[config.mk]
export PLATFORM = asap7
export DESIGN_NAME = int_ctrl_flat
export DESIGN_NICKNAME = d
export VERILOG_FILES = /design/src/rtl/int_ctrl_pkg.sv /design/src/rtl/int_ctrl_if.sv /design/src/rtl/int_ctrl_prio_enc.sv /design/src/rtl/int_ctrl.sv /design/src/flat_wrapper.sv
export SDC_FILE = /design/constraint.sdc
export NUM_CORES = 1
export LEC_CHECK = 0
export ABC_AREA = 0
export BUFFER_PORTS_ARGS = -buffer_cell BUFx2_ASAP7_75t_R
export CORE_UTILIZATION = 40
export CORNER = WC
export CTS_CLUSTER_SIZE = 30
export DETAILED_ROUTE_END_ITERATION = 10
export HOLD_SLACK_MARGIN = 3.0
export PLACE_DENSITY = 0.77
export SYNTH_ARGS = -nofsm -noshare
export SYNTH_HDL_FRONTEND = slang
export SYNTH_SLANG_ARGS = --single-unit
[constraint.sdc]
# times in ps, capacitances in fF
create_clock -name clk -period 1070 [get_ports clk]
set_input_delay 53.5 -clock clk [delete_from_list [all_inputs] [get_ports clk]]
set_output_delay 53.5 -clock clk [all_outputs]
set_load 0.5 [all_outputs]
[src/rtl/int_ctrl_pkg.sv]
// Shared constants for the interrupt controller: register offsets inside the
// device slot, FSM state codes and CTRL/STATUS bit positions.
package int_ctrl_pkg;

  localparam logic [1:0] REG_MASK = 2'd0;
  localparam logic [1:0] REG_PEND = 2'd1;
  localparam logic [1:0] REG_MODE = 2'd2;
  localparam logic [1:0] REG_CTRL = 2'd3;

  localparam logic [1:0] S_IDLE = 2'd0;
  localparam logic [1:0] S_REQ  = 2'd1;
  localparam logic [1:0] S_SERV = 2'd2;

  localparam int CLAIM_BIT = 0;
  localparam int EOI_BIT   = 1;
  localparam int BUSY_BIT  = 31;
  localparam int STATE_LSB = 4;

endpackage

[src/rtl/int_ctrl_if.sv]
// Bridge-side register bus of the interrupt controller slot.
interface int_ctrl_if;

  logic        we;
  logic [1:0]  addr;
  logic [31:0] wd;
  logic [31:0] rd;

  modport master (output we, output addr, output wd, input rd);
  modport slave  (input we, input addr, input wd, output rd);

endinterface

[src/rtl/int_ctrl_prio_enc.sv]
// Lowest-index-first priority encoder: bit 0 has the highest priority.
module int_prio_enc #(
  parameter int N_SRC = 6,
  parameter int ID_W  = 3
) (
  input  logic [N_SRC-1:0] req,
  output logic [ID_W-1:0]  id,
  output logic             valid
);

  // Scan from the top down so the lowest set index is the last one written.
  always_comb begin
    id    = '0;
    valid = 1'b0;
    for (int i = N_SRC - 1; i >= 0; i--) begin
      if (req[i]) begin
        id    = ID_W'(i);
        valid = 1'b1;
      end
    end
  end

endmodule

[src/rtl/int_ctrl.sv]
// Programmable interrupt controller: per-source pending latch (edge or level),
// mask, fixed-priority winner selection and a claim/EOI service sequencer
// driving a one-hot registered hwint to the CPU.
module int_ctrl
  import int_ctrl_pkg::*;
#(
  parameter int N_SRC = 6,
  parameter int ID_W  = 3
) (
  input  logic             clk,
  input  logic             rst,
  input  logic [N_SRC-1:0] irq_in,
  int_ctrl_if.slave        bus,
  output logic [N_SRC-1:0] hwint
);

  logic [N_SRC-1:0] mask;
  logic [N_SRC-1:0] pending;
  logic [N_SRC-1:0] mode;
  logic [N_SRC-1:0] irq_d;
  logic [1:0]       state;
  logic [ID_W-1:0]  cur_id;

  logic [N_SRC-1:0] eligible;
  logic [ID_W-1:0]  win_id;
  logic             win_vld;

  logic             wr_mask, wr_pend, wr_mode, wr_ctrl;
  logic             claim_act, eoi_act;
  logic [N_SRC-1:0] rise, clr, mode_sw, edge_nxt, pend_nxt;
  logic [1:0]       state_nxt;
  logic [ID_W-1:0]  id_nxt;
  logic [N_SRC-1:0] hwint_nxt;
  logic [31:0]      ctrl_rd;
  logic             unused_wd;

  assign eligible = pending & mask;

  int_prio_enc #(.N_SRC(N_SRC), .ID_W(ID_W)) u_enc (
    .req   (eligible),
    .id    (win_id),
    .valid (win_vld)
  );

  assign wr_mask = bus.we && (bus.addr == REG_MASK);
  assign wr_pend = bus.we && (bus.addr == REG_PEND);
  assign wr_mode = bus.we && (bus.addr == REG_MODE);
  assign wr_ctrl = bus.we && (bus.addr == REG_CTRL);

  // CLAIM only acts while a request is actually being presented; EOI only in service.
  assign claim_act = wr_ctrl && bus.wd[CLAIM_BIT] && (state == S_REQ) && win_vld;
  assign eoi_act   = wr_ctrl && bus.wd[EOI_BIT] && (state == S_SERV);

  assign unused_wd = ^bus.wd[31:N_SRC];

  // Pending update: edge bits latch rises (a rise beats any clear), level bits follow irq_in.
  always_comb begin
    rise     = irq_in & ~irq_d;
    clr      = (wr_pend ? bus.wd[N_SRC-1:0] : '0)
             | (claim_act ? (N_SRC'(1) << cur_id) : '0);
    mode_sw  = wr_mode ? (bus.wd[N_SRC-1:0] & ~mode) : '0;
    edge_nxt = (pending & ~clr) | rise;
    pend_nxt = ((mode & edge_nxt) | (~mode & irq_in)) & ~mode_sw;
  end

  // Service sequencer: IDLE -> REQ on any eligible source, REQ -> SERV on CLAIM, SERV -> IDLE on EOI.
  always_comb begin
    state_nxt = state;
    id_nxt    = cur_id;
    case (state)
      S_IDLE: begin
        if (win_vld) begin
          state_nxt = S_REQ;
          id_nxt    = win_id;
        end
      end
      S_REQ: begin
        if (!win_vld) begin
          state_nxt = S_IDLE;
        end else if (claim_act) begin
          state_nxt = S_SERV;
        end else begin
          id_nxt = win_id;
        end
      end
      S_SERV: begin
        if (eoi_act) begin
          state_nxt = S_IDLE;
        end
      end
      default: state_nxt = S_IDLE;
    endcase
    hwint_nxt = (state_nxt == S_REQ) ? (N_SRC'(1) << id_nxt) : '0;
  end

  // Register state; everything clears asynchronously on reset.
  always_ff @(posedge clk or negedge rst) begin
    if (!rst) begin
      mask    <= '0;
      pending <= '0;
      mode    <= '0;
      irq_d   <= '0;
      state   <= S_IDLE;
      cur_id  <= '0;
      hwint   <= '0;
    end else begin
      if (wr_mask) mask <= bus.wd[N_SRC-1:0];
      if (wr_mode) mode <= bus.wd[N_SRC-1:0];
      pending <= pend_nxt;
      irq_d   <= irq_in;
      state   <= state_nxt;
      cur_id  <= id_nxt;
      hwint   <= hwint_nxt;
    end
  end

  // Combinational register read-back for the addressed word.
  always_comb begin
    ctrl_rd                   = '0;
    ctrl_rd[BUSY_BIT]         = (state != S_IDLE);
    ctrl_rd[STATE_LSB +: 2]   = state;
    ctrl_rd[ID_W-1:0]         = cur_id;
    case (bus.addr)
      REG_MASK: bus.rd = 32'(mask);
      REG_PEND: bus.rd = 32'(pending);
      REG_MODE: bus.rd = 32'(mode);
      default:  bus.rd = ctrl_rd;
    endcase
  end

endmodule

[src/flat_wrapper.sv]
// flat-port wrapper written by rule: the top's interface ports become plain ports
module int_ctrl_flat import int_ctrl_pkg::*;
#(
  parameter int N_SRC = 6,
  parameter int ID_W  = 3
)
  (clk, rst, irq_in, hwint, bus_we, bus_addr, bus_wd, bus_rd);
  int_ctrl_if bus_i ();
  input  logic clk;
  input  logic rst;
  input  logic [N_SRC-1:0] irq_in;
  output logic [N_SRC-1:0] hwint;
  input wire logic [$bits(bus_i.we)-1:0] bus_we;
  input wire logic [$bits(bus_i.addr)-1:0] bus_addr;
  input wire logic [$bits(bus_i.wd)-1:0] bus_wd;
  output wire logic [$bits(bus_i.rd)-1:0] bus_rd;
  assign bus_i.we = bus_we;
  assign bus_i.addr = bus_addr;
  assign bus_i.wd = bus_wd;
  assign bus_rd = bus_i.rd;
  int_ctrl #(.N_SRC(N_SRC), .ID_W(ID_W)) u_core (.clk(clk), .rst(rst), .irq_in(irq_in), .bus(bus_i), .hwint(hwint));
endmodule
**After elaboration in Yosys (flattened, before gate mapping)**

Cells that the tools add are included.
Widths: inputs -> output; s select.

- Register bits after elaboration: 35
- Bits of input ports: 43
- Output and inout port bits: 38
- Logic and storage cells: 67

- Equal/unequal tests: 6
- Shift-type cells: 2
- Mux-type cells: 26
- Bitwise gates (word level): 14
- Reductions and logical operators: 12

Operators by type and width:

| kind | number |
|---|---|
| $pmux 32 s3 | 1 |
| $and 6x6->6 | 7 |
| $mux 3 | 9 |
| $mux 6 | 4 |
| $not 6->6 | 4 |
| $or 6x6->6 | 3 |
| $shl 1x3->6 const A | 2 |
| $logic_and 1x1->1 | 9 |
| $mux 2 | 4 |
| $eq 2x1->1 const B | 3 |
| $eq 2x2->1 const B | 3 |
| $mux 1 | 6 |
| $pmux 2 s3 | 1 |
| $pmux 3 s2 | 1 |
| $logic_not 2->1 | 2 |
| $reduce_bool 2->1 | 1 |

**Logic depth before layout (Yosys ltp)**

Gate-level depths: netlist of the first run.

- Word-level depth: 16
- Gate-level depth with buffers: 8

**Modules after synthesis**

A second synthesis of the first run with hierarchy kept.

- Cells, all modules: 231
- Area total of the unflattened synthesis: 30.953 sq um

Modules (own cells, without submodules):

| module | instances | cells an instance | area each (sq um) | seq. area each (sq um) |
|---|---|---|---|---|
| int_ctrl | 1 | 219 | 29.962 | 13.268 |
| int_prio_enc | 1 | 12 | 0.991 | 0.000 |

**Worst setup path after synthesis of the first run**

OpenSTA, ideal clock, no wires.

- Path type: register to register
- Start point: register u_core.state[1]
- End point: register u_core.hwint[2]
- Setup time: 35.0 ps
- Arrival time: 374.3 ps
- Required time: 1,035.0 ps
- Path slack: 660.7 ps
- Cell stages (with the launch flop): 7
- Period minus slack after synthesis: 409.3 ps
- Cell sequence: DFFASRHQNx1 > INVx1 > OR5x1 > OA211x2 > AO21x2 > INVx4 > AND3x2

- Cells in the longest elaborated chain, start to end: 8
- Elaborated cells between the ends (all ways): 17
- Classes of those cells: eq/ne (3); shift (1); mux (9); reduce/logical (4)

Ends and longest elaborated chain:

| what | RTL line | source |
|---|---|---|
| from (decl) | int_ctrl.sv:21 | `logic [1:0] state;` |
| from (signal assigned) | int_ctrl.sv:111 | `state <= state_nxt;` |
| $eq 2x1->1 | int_ctrl.sv:51, int_ctrl.sv:70 |  |
| $logic_and 1x1->1 (2 in series) | int_ctrl.sv:51 | `assign claim_act = wr_ctrl && bus.wd[CLAIM_BIT] && (state == S_REQ) && win_vld;` |
| $mux 3 | int_ctrl.sv:80 | `end else if (claim_act) begin` |
| $mux 3 | int_ctrl.sv:78 | `if (!win_vld) begin` |
| $pmux 3 s2 (*) | int_ctrl.sv:70 | `case (state)` |
| net u_core.id_nxt[1] | int_ctrl.sv:32 | `logic [ID_W-1:0] id_nxt;` |
| $shl 1x3->6 (*) | int_ctrl.sv:93 | `hwint_nxt = (state_nxt == S_REQ) ? (N_SRC'(1) << id_nxt) : '0;` |
| $mux 6 (*) | int_ctrl.sv:93 |  |
| net u_core.hwint_nxt[2] | int_ctrl.sv:33 | `logic [N_SRC-1:0] hwint_nxt;` |
| to (signal assigned) | int_ctrl.sv:113 | `hwint <= hwint_nxt;` |
| to (decl) | int_ctrl.sv:14 | `output logic [N_SRC-1:0] hwint` |

The timed path passes the listed nets; every way through them passes the cells marked *.
A chain may end at the register's enable or synchronous reset.

**Worst setup path in the final report of the first run**

Ends and elaborated chain as after synthesis.

==> impl_metrics.tcl, run 1 <==
set metrics [dict create \
    ys_warn_count 1 \
    syn_avg_cell_area_um2 0.134 \
    power_frac_seq 0.428 \
    total_power_mw 0.0983 \
    worstSetupEndpointType "register" \
    relSlewSlack 0.280 \
    synth_async_sr_flop_share 1.00 \
    fp.dieH_um 10.8 \
    fp.coreArea_um2 76.0 \
    synth_ff_type "DFFASRHQNx1" \
    worstHoldPathType "in -> reg" \
    maxCapViolCount 0 \
    vias 2254 \
    cts-root-buf "BUFx2" \
    place_ws_ps 600 \
    final_common_cell "BUFx2" \
    wire_per_inst_um 1.59 \
    cts_made_buffers 5 \
    ant_nets 0 \
    grt_max_degree 36 \
    area_growth_pct 17.7 \
    drtIter0Drc 73 \
    drc 0 \
    timing.final.hold_violations 0 \
    grt.total_usage 0.0616 \
    p_int_mw 0.0623 \
    clockBufferDepth 2 \
    synth.largest_area_cell "DFFASRHQNx1" \
    rsz0062_at_grt "no" \
    clock-sinks 35 \
    worstMarginPinSlew_ps 230 \
    design_area_um2 36.8 \
    clk_pin_slew_worst_paths_ps 47 \
    ys_types 37 \
    layout-drive-gt1-share 0.310 \
    drv_slew 0 \
    postCtsResizedCells 0 \
    h-tree-depth 2 \
    syn_inst 233 \
    nets 348 \
    synth-seq-cells 35 \
    clock_power_share 0.192 \
    required_ps 1121 \
    seq_area_frac_synth 0.424 \
    io_buffers 29 \
    fmax_ghz 2.24 \
    worst_path_max_delay_cell "DFFASRHQNx1" \
    peakVddDrop_v 0.000778 \
    synth_area_um2 31.3 \
    multi_input_area_um2 13.9 \
    wl_m2_um 210 \
    power.leakage_nw 312 \
    cts_tree "done" \
    pwr_density_cell_nw_per_um2 2670 \
    period_needed_ps 447 \
    dpl_cell_area_um2 35.0 \
    layout_common_cells "49 x BUFx2, 35 x DFFASRHQNx1, 35 x TIEHIx1" \
    wl_m4_um 58 \
    fin_skew_ps 7.91 \
    status "completed" \
    finalSetupViolations 0 \
    setup_tns_ps 0 \
    switching_share 0.363 \
    grt_pass1_vias 2127 \
    hold_ws_ps 7.75 \
    antennaDiodeCount 0 \
    startpoint_type "register" \
    critical_path_class "reg -> reg" \
    finalCritPeriodShare 0.417 \
    dpl.hpwl_um 445 \
    grt_pass1_wl_um 961 \
    max_stage_delay_ps 119 \
    gp_congestion 0.523 \
    grt_overflow_total 0 \
    seqCellArea_um2 13.3 \
    io_pins 81 \
    nFillCells 422 \
    fin_ws_ps 623 \
    drt_pre_antenna_iters 4 \
    start_util 0.412 \
    rows 32 \
    die_w_um 10.8 \
    combPwrFrac 0.379 \
    die-area_um2 118 \
    m3RoutedLength_um 296 \
    synth_area_leaders "DFFASRHQNx1 42%, BUFx2 7.5%, AO21x1 6.4%, NOR2x1 4.2%, INVx1 3.5%" \
    viasPerCell 6.09 \
    drt_wl_total_um 587 \
    p_sw_mw 0.0357 \
    netlist.area_leader.share 0.424 \
    critPathMaxFanout 8 \
    insertion_delay_ps 77 \
    path_cells "INVx1 > OR5x1 > OA211x2 > AO21x2 > INVx4 > AND3x2" \
    cp.arrival_ps 497 \
]
==> power groups by stage <==
stage | registers [mW] | logic, mW | clock network, mW
6_report | 0.0421 | 0.0373 | 0.0189
5_1_grt | 0.0426 | 0.0394 | 0.0200
4_1_cts | 0.0420 | 0.0373 | 0.0191
3_5_place_dp | 0.0427 | 0.0366 | 0
3_3_place_gp | 0.0426 | 0.0362 | 0
2_1_floorplan | 0.0413 | 0.0312 | 0
==> cell usage after synthesis (2+ instances only) <==
library cell,count
DFFASRHQNx1,35
BUFx2,32
INVx1,25
AO21x1,23
NOR2x1,15
AND3x1,10
NAND2x1,8
OA211x2,8
AND2x2,7
AND4x2,7
OR3x1,6
OR4x1,6
OR2x2,5
AO32x1,4
OA21x2,4
AND3x2,3
AOI211x1,3
AOI21x1,3
OAI21x1,3
OAI22x1,3
AND5x1,2
AO21x2,2
AOI22x1,2
BUFx3,2
BUFx6f,2
OA22x2,2
==> state kept, by name, indices dropped and copies added (netlist names) <==
signal,flops
u_core.hwint,6
u_core.mask,6
u_core.pending,6
u_core.state,2
u_core.mode,6
u_core.cur_id,3
u_core.irq_d,6
==> layout make-up <==
| class | instances | share of cell area |
|---|---|---|
| inverter | 27 | 0.0340 |
| tap | 64 | 0.0507 |
| tie | 60 | 0.0713 |
| sequential | 35 | 0.360 |
| clock buffer | 8 | 0.0214 |
| timing repair buffer | 43 | 0.0851 |
| multi-input combinational | 133 | 0.377 |
==> final timing paths <==
| kind | startpoint | to | slack [ps] | cells past startpoint |
|---|---|---|---|---|
| max | u_core.state[1] | u_core.hwint[2] | 623 | 6 |
| min reg2reg | u_core.irq_d[1] | u_core.pending[1] | 100 | 2 |
| min | bus_wd[2] | u_core.mode[2] | 8 | 2 |
| max reg2reg | u_core.state[1] | u_core.hwint[2] | 623 | 6 |
| max in group asynchronous | rst | u_core.cur_id[0] | 1001 | 1 |
| min in group asynchronous | rst | u_core.mode[5] | 12 | 1 |
==> stage by stage <==
stage / cells / util
after floorplan: 291 / -
after global placement: 348 / 0.461
after detailed placement: 348 / 0.461
after CTS: 368 / 0.482
after global routing: 370 / 0.484
final: 370 / 0.484
==> kinds of logic after synthesis <==
| logic type | after synthesis | synth area share |
|---|---|---|
| and+or+nand+nor | 73 | 0.228 |
| buffers and inverters | 63 | 0.129 |
| AOI/OAI and AO/OA | 60 | 0.216 |
| DFF | 35 | 0.424 |
| other | 2 | 0.00279 |
==> worst max-delay path, delay by kind of cell, from the launching register on <==
| kind | cells | cell delay, ps |
|---|---|---|
| DFF | 1 | 119 |
| and+or+nand+nor | 2 | 119 |
| buffers and inverters | 2 | 79 |
| AOI/OAI and AO/OA | 2 | 104 |
==> routing by layer <==
layer  track usage  part of all wire  vias up
M2           0.131              0.36     1208
M7               0                 0        -
M5          0.0177             0.036        0
M3           0.129              0.50      146
M4          0.0224             0.099       39
M1               -                 -      861
M6               0                 0        0
==> what timing repair did <==
item	CTS	global route
setup buffers	0	0
setup endpoints to repair	0	0
hold buffers	12	2
endpoints found under the hold margin	11	2
Power figures use the tool's default switching activity.
==> inputs of run 2 (changes only) <==
==> constraint.sdc (replaced) <==
# times in ps, capacitances in fF
create_clock -name clk -period 470 [get_ports clk]
set_input_delay 23.5 -clock clk [delete_from_list [all_inputs] [get_ports clk]]
set_output_delay 23.5 -clock clk [all_outputs]
set_load 0.5 [all_outputs]
==> impl_metrics.tcl, run 2 (same netlist as run 1, synthesis figures left out) <==
set metrics [dict create \
    rsz0062_at_grt "no" \
    startpoint_type "register" \
    fp.coreArea_um2 76.0 \
    placed_cells 352 \
    layout-drive-gt1-share 0.353 \
    fin_skew_ps 7.43 \
    critical_path_class "reg -> reg" \
    ant_nets 0 \
    grt.total_usage 0.0632 \
    gr-usage-m4 0.0271 \
    die-area_um2 118 \
    vias 2366 \
    dpl.hpwl_um 451 \
    worstSetupEndpointType "register" \
    grt_pass1_vias 2258 \
    layout_common_cells "68 x BUFx2, 35 x DFFASRHQNx1, 35 x TIEHIx1" \
    worstHoldPathType "in -> async" \
    critPathMaxFanout 5 \
    clock-sinks 35 \
    cts_tree "done" \
    period_needed_ps 414 \
    status "completed" \
    fp.dieH_um 10.8 \
    drtIter0Drc 45 \
    setup_tns_ps 0 \
    postCtsResizedCells 0 \
    cp.arrival_ps 460 \
    clk_pin_slew_worst_paths_ps 52 \
    total_power_mw 0.229 \
    h-tree-depth 2 \
    die_w_um 10.8 \
    wire_per_inst_um 1.55 \
    pwr_density_cell_nw_per_um2 5970 \
    start_util 0.412 \
    rows 32 \
    drv_slew 0 \
    peakVddDrop_v 0.00180 \
    required_ps 517 \
    nets 368 \
    relSlewSlack 0.269 \
    io_pins 81 \
    power.leakage_nw 333 \
    fmax_ghz 2.42 \
    area_growth_pct 22.4 \
    grt.busiest_layer "M3" \
    insertion_delay_ps 78 \
    finalCritPeriodShare 0.881 \
    drt_wl_total_um 603 \
    cts_made_buffers 5 \
    m3_usage 0.137 \
    viasPerCell 6.07 \
    gp_congestion 0.536 \
    final_cell_count_no_fill 390 \
    m2_usage 0.126 \
    timing.final.hold_violations 0 \
    worstMarginPinSlew_ps 234 \
    grt_max_degree 36 \
    maxCapViolCount 0 \
    drc 0 \
    antennaDiodeCount 0 \
    finalSetupViolations 0 \
    grt_pass1_wl_um 992 \
    io_buffers 29 \
    final_common_cell "BUFx2" \
    cts-root-buf "BUFx2" \
    clockBufferDepth 2 \
    fin_util 0.504 \
    drt_pre_antenna_iters 2 \
    grt_overflow_total 0 \
]
## run 2: report_power, final
| part | internal [mW] | switching, mW |
|---|---|---|
| clock | 0.0218 | 0.0237 |
| sequential | 0.0775 | 0.0181 |
| combinational | 0.0449 | 0.0423 |
| total | 0.144 | 0.0841 |
## run 2: critical path: stages (launching register included)
cell	delay [ps]
DFFASRHQNx1	129
OAI22x1	45
OR3x1	70
AND5x1	51
OR4x1	62
AOI22x1	23
## run 2: layout make-up
class / count / area [um^2]
clock inverters: 1 / 0.0729
multi-input cells: 133 / 13.9
flip-flops and latches: 35 / 13.3
clock buffers: 7 / 0.744
fillers: 423 / 37.7
inverters: 27 / 1.25
well taps: 64 / 1.87
repair buffers: 63 / 4.59
tie cells: 60 / 2.62
## run 2: per-layer routing
layer,wire (um),vias up
M2,208,1275
M5,19,0
M6,0,0
M1,-,901
M3,316,157
M7,0,-
M4,59,33
## run 2: metrics by stage
stage,instance area [um^2],hold slack (ps),setup slack (ps)
2_1_floorplan,33.8,-4.75,60.7
3_3_place_gp,35.3,32.6,68.6
3_5_place_dp,35.3,32.7,68.6
4_1_cts,38.2,4.75,59.2
5_1_grt,38.3,6.20,48.1
6_report,38.3,1.75,56.0
## run 2: what timing repair did
action | in CTS | in global routing
hold buffers | 29 | 1
setup buffers | 0 | 0
endpoints found under the hold margin | 59 | 1
## run 2: worst paths after layout
| check | startpoint | end | slack [ps] | cells past startpoint |
|---|---|---|---|---|
| hold / removal | rst | u_core.irq_d[5] | 2 | 2 |
| hold reg to reg | u_core.irq_d[0] | u_core.pending[0] | 99 | 2 |
| max in group asynchronous | rst | u_core.mask[0] | 407 | 2 |
| setup / recovery | u_core.pending[1] | u_core.pending[0] | 56 | 5 |
| min in group clk | bus_wd[0] | u_core.mask[0] | 9 | 3 |
| setup reg to reg | u_core.pending[1] | u_core.pending[0] | 56 | 5 |
==> inputs of run 3 (changes only) <==
--- a/config.mk
+++ b/config.mk
@@ -6,13 +6,14 @@
 export NUM_CORES = 1
 export LEC_CHECK = 0
 export ABC_AREA = 0
-export BUFFER_PORTS_ARGS = -buffer_cell BUFx2_ASAP7_75t_R
-export CORE_UTILIZATION = 40
+export CORE_UTILIZATION = 35
 export CORNER = WC
 export CTS_CLUSTER_SIZE = 30
 export DETAILED_ROUTE_END_ITERATION = 10
+export DONT_BUFFER_PORTS = 1
 export HOLD_SLACK_MARGIN = 3.0
-export PLACE_DENSITY = 0.77
+export PLACE_DENSITY = 0.62
+export RECOVER_POWER = 100
 export SYNTH_ARGS = -nofsm -noshare
 export SYNTH_HDL_FRONTEND = slang
 export SYNTH_SLANG_ARGS = --single-unit
==> impl_metrics.tcl, run 3 (same netlist as run 1, synthesis figures left out) <==
set metrics [dict create \
    status "completed" \
    die_w_um 11.5 \
    ctsHoldBuffers 58 \
    dpl.hpwl_um 447 \
    seqCellArea_um2 13.3 \
    cp.arrival_ps 493 \
    ant_nets 0 \
    rows 34 \
    worstHoldPathType "in -> reg" \
    h-tree-depth 2 \
    dpl_cell_area_um2 33.2 \
    drc 0 \
    peakVddDrop_v 0.00162 \
    grt_pass1_wl_um 1010 \
    wire_per_inst_um 1.66 \
    m3RoutedLength_um 311 \
    fmax_ghz 2.25 \
    worst_path_max_delay_cell "DFFASRHQNx1" \
    multi_input_area_um2 13.8 \
    pwr_density_cell_nw_per_um2 5760 \
    drtIter0Drc 22 \
    max_stage_delay_ps 126 \
    nets 366 \
    layout-drive-gt1-share 0.337 \
    path_depth 6 \
    cts_tree "done" \
    worstMarginPinSlew_ps 247 \
    finalCritPeriodShare 0.946 \
    viasPerCell 5.95 \
    rsz0062_at_grt "no" \
    vias 2325 \
    insertion_delay_ps 79 \
    cp_top_family "simple AND/OR/NAND/NOR gates" \
    cts_made_buffers 5 \
    power.leakage_nw 328 \
    fp.coreArea_um2 86.3 \
    ff2ff_path_depth 6 \
    critPathMaxFanout 5 \
    grt_pass1_vias 2105 \
    period_needed_ps 444 \
    hold_ws_ps 5.60 \
    layout_common_cells "66 x BUFx2, 35 x DFFASRHQNx1, 35 x TIEHIx1" \
    clk_pin_slew_worst_paths_ps 53 \
    final_common_cell "BUFx2" \
    setup_tns_ps 0 \
    gp_congestion 0.545 \
    drt_wl_total_um 649 \
    antennaDiodeCount 0 \
    fin_util 0.442 \
    maxCapViolCount 0 \
    worstSetupEndpointType "register" \
    start_util 0.363 \
    hold_path_depth 3 \
    grt_max_degree 36 \
    required_ps 518 \
    wl_m2_um 248 \
    grt.total_usage 0.0599 \
    cts_setup_buffers 0 \
    design_area_um2 38.1 \
    grt_overflow_total 0 \
    die-area_um2 131 \
    relSlewSlack 0.228 \
    cts-root-buf "BUFx2" \
    clockBufferDepth 2 \
    clock-sinks 35 \
    crit_buf_inv 1 \
    startpoint_type "register" \
    area_growth_pct 21.8 \
    path_cells "OAI22x1 > OR3x1 > AND5x1 > OR4x1 > AOI22x1 > BUFx2" \
    io_pins 81 \
    nFillCells 455 \
    fp.dieH_um 11.5 \
    finalSetupViolations 0 \
    drv_slew 0 \
    fin_skew_ps 9.77 \
    postCtsResizedCells 0 \
    drt_pre_antenna_iters 2 \
    wl_m4_um 66 \
    timing.final.hold_violations 0 \
    io_buffers 0 \
    critical_path_class "reg -> reg" \
]
[run 3: cell types whose count changed in the layout (fill, tap and decap cells not counted), sizes merged]
cell  previous run  this run
INV             28        27
BUF             70        68
[run 3: tightest hold or removal path: stages]
cell and delay (ps):
BUFx2 23, BUFx2 34, AO21x1 33
[run 3: per-layer routing]
metal	up-vias	GRT usage	part of all wire
M6	0	0	0
M4	36	0.0252	0.10
M7	-	0	0
M2	1263	0.131	0.38
M1	896	-	-
M3	130	0.119	0.48
M5	0	0.0174	0.034
[run 3: final cells by class]
class / count / area share
inverters: 27 / 0.0329
well taps: 68 / 0.0520
flip-flops and latches: 35 / 0.348
clock buffers: 7 / 0.0195
tie cells: 60 / 0.0689
multi-input cells: 133 / 0.362
repair buffers: 61 / 0.117
[run 3: path summary, 6_finish.rpt]
check                                  start                end  slack, ps
min                                bus_wd[1]     u_core.mode[1]          6
min in group asynchronous                rst    u_core.irq_d[0]          6
max in group asynchronous                rst     u_core.mode[0]        400
min reg2reg                   u_core.mask[5]     u_core.mask[5]        124
max reg2reg                u_core.pending[3]  u_core.pending[0]         26
max                        u_core.pending[3]  u_core.pending[0]         26
[run 3: metrics by stage]
stage	power, mW	worst slack (ps)	std cells
5_1_grt	0.228	13.6	391
4_1_cts	0.221	28.7	390
6_report	0.220	25.5	391
3_3_place_gp	0.168	67.4	325
2_1_floorplan	0.165	60.7	291
3_5_place_dp	0.169	67.4	325
[run 3: where the power goes]
group / switching, mW / internal, mW / total, mW
clock: 0.0223 / 0.0211 / 0.0433
combinational: 0.0395 / 0.0408 / 0.0806
sequential: 0.0180 / 0.0776 / 0.0956
total: 0.0798 / 0.139 / 0.220
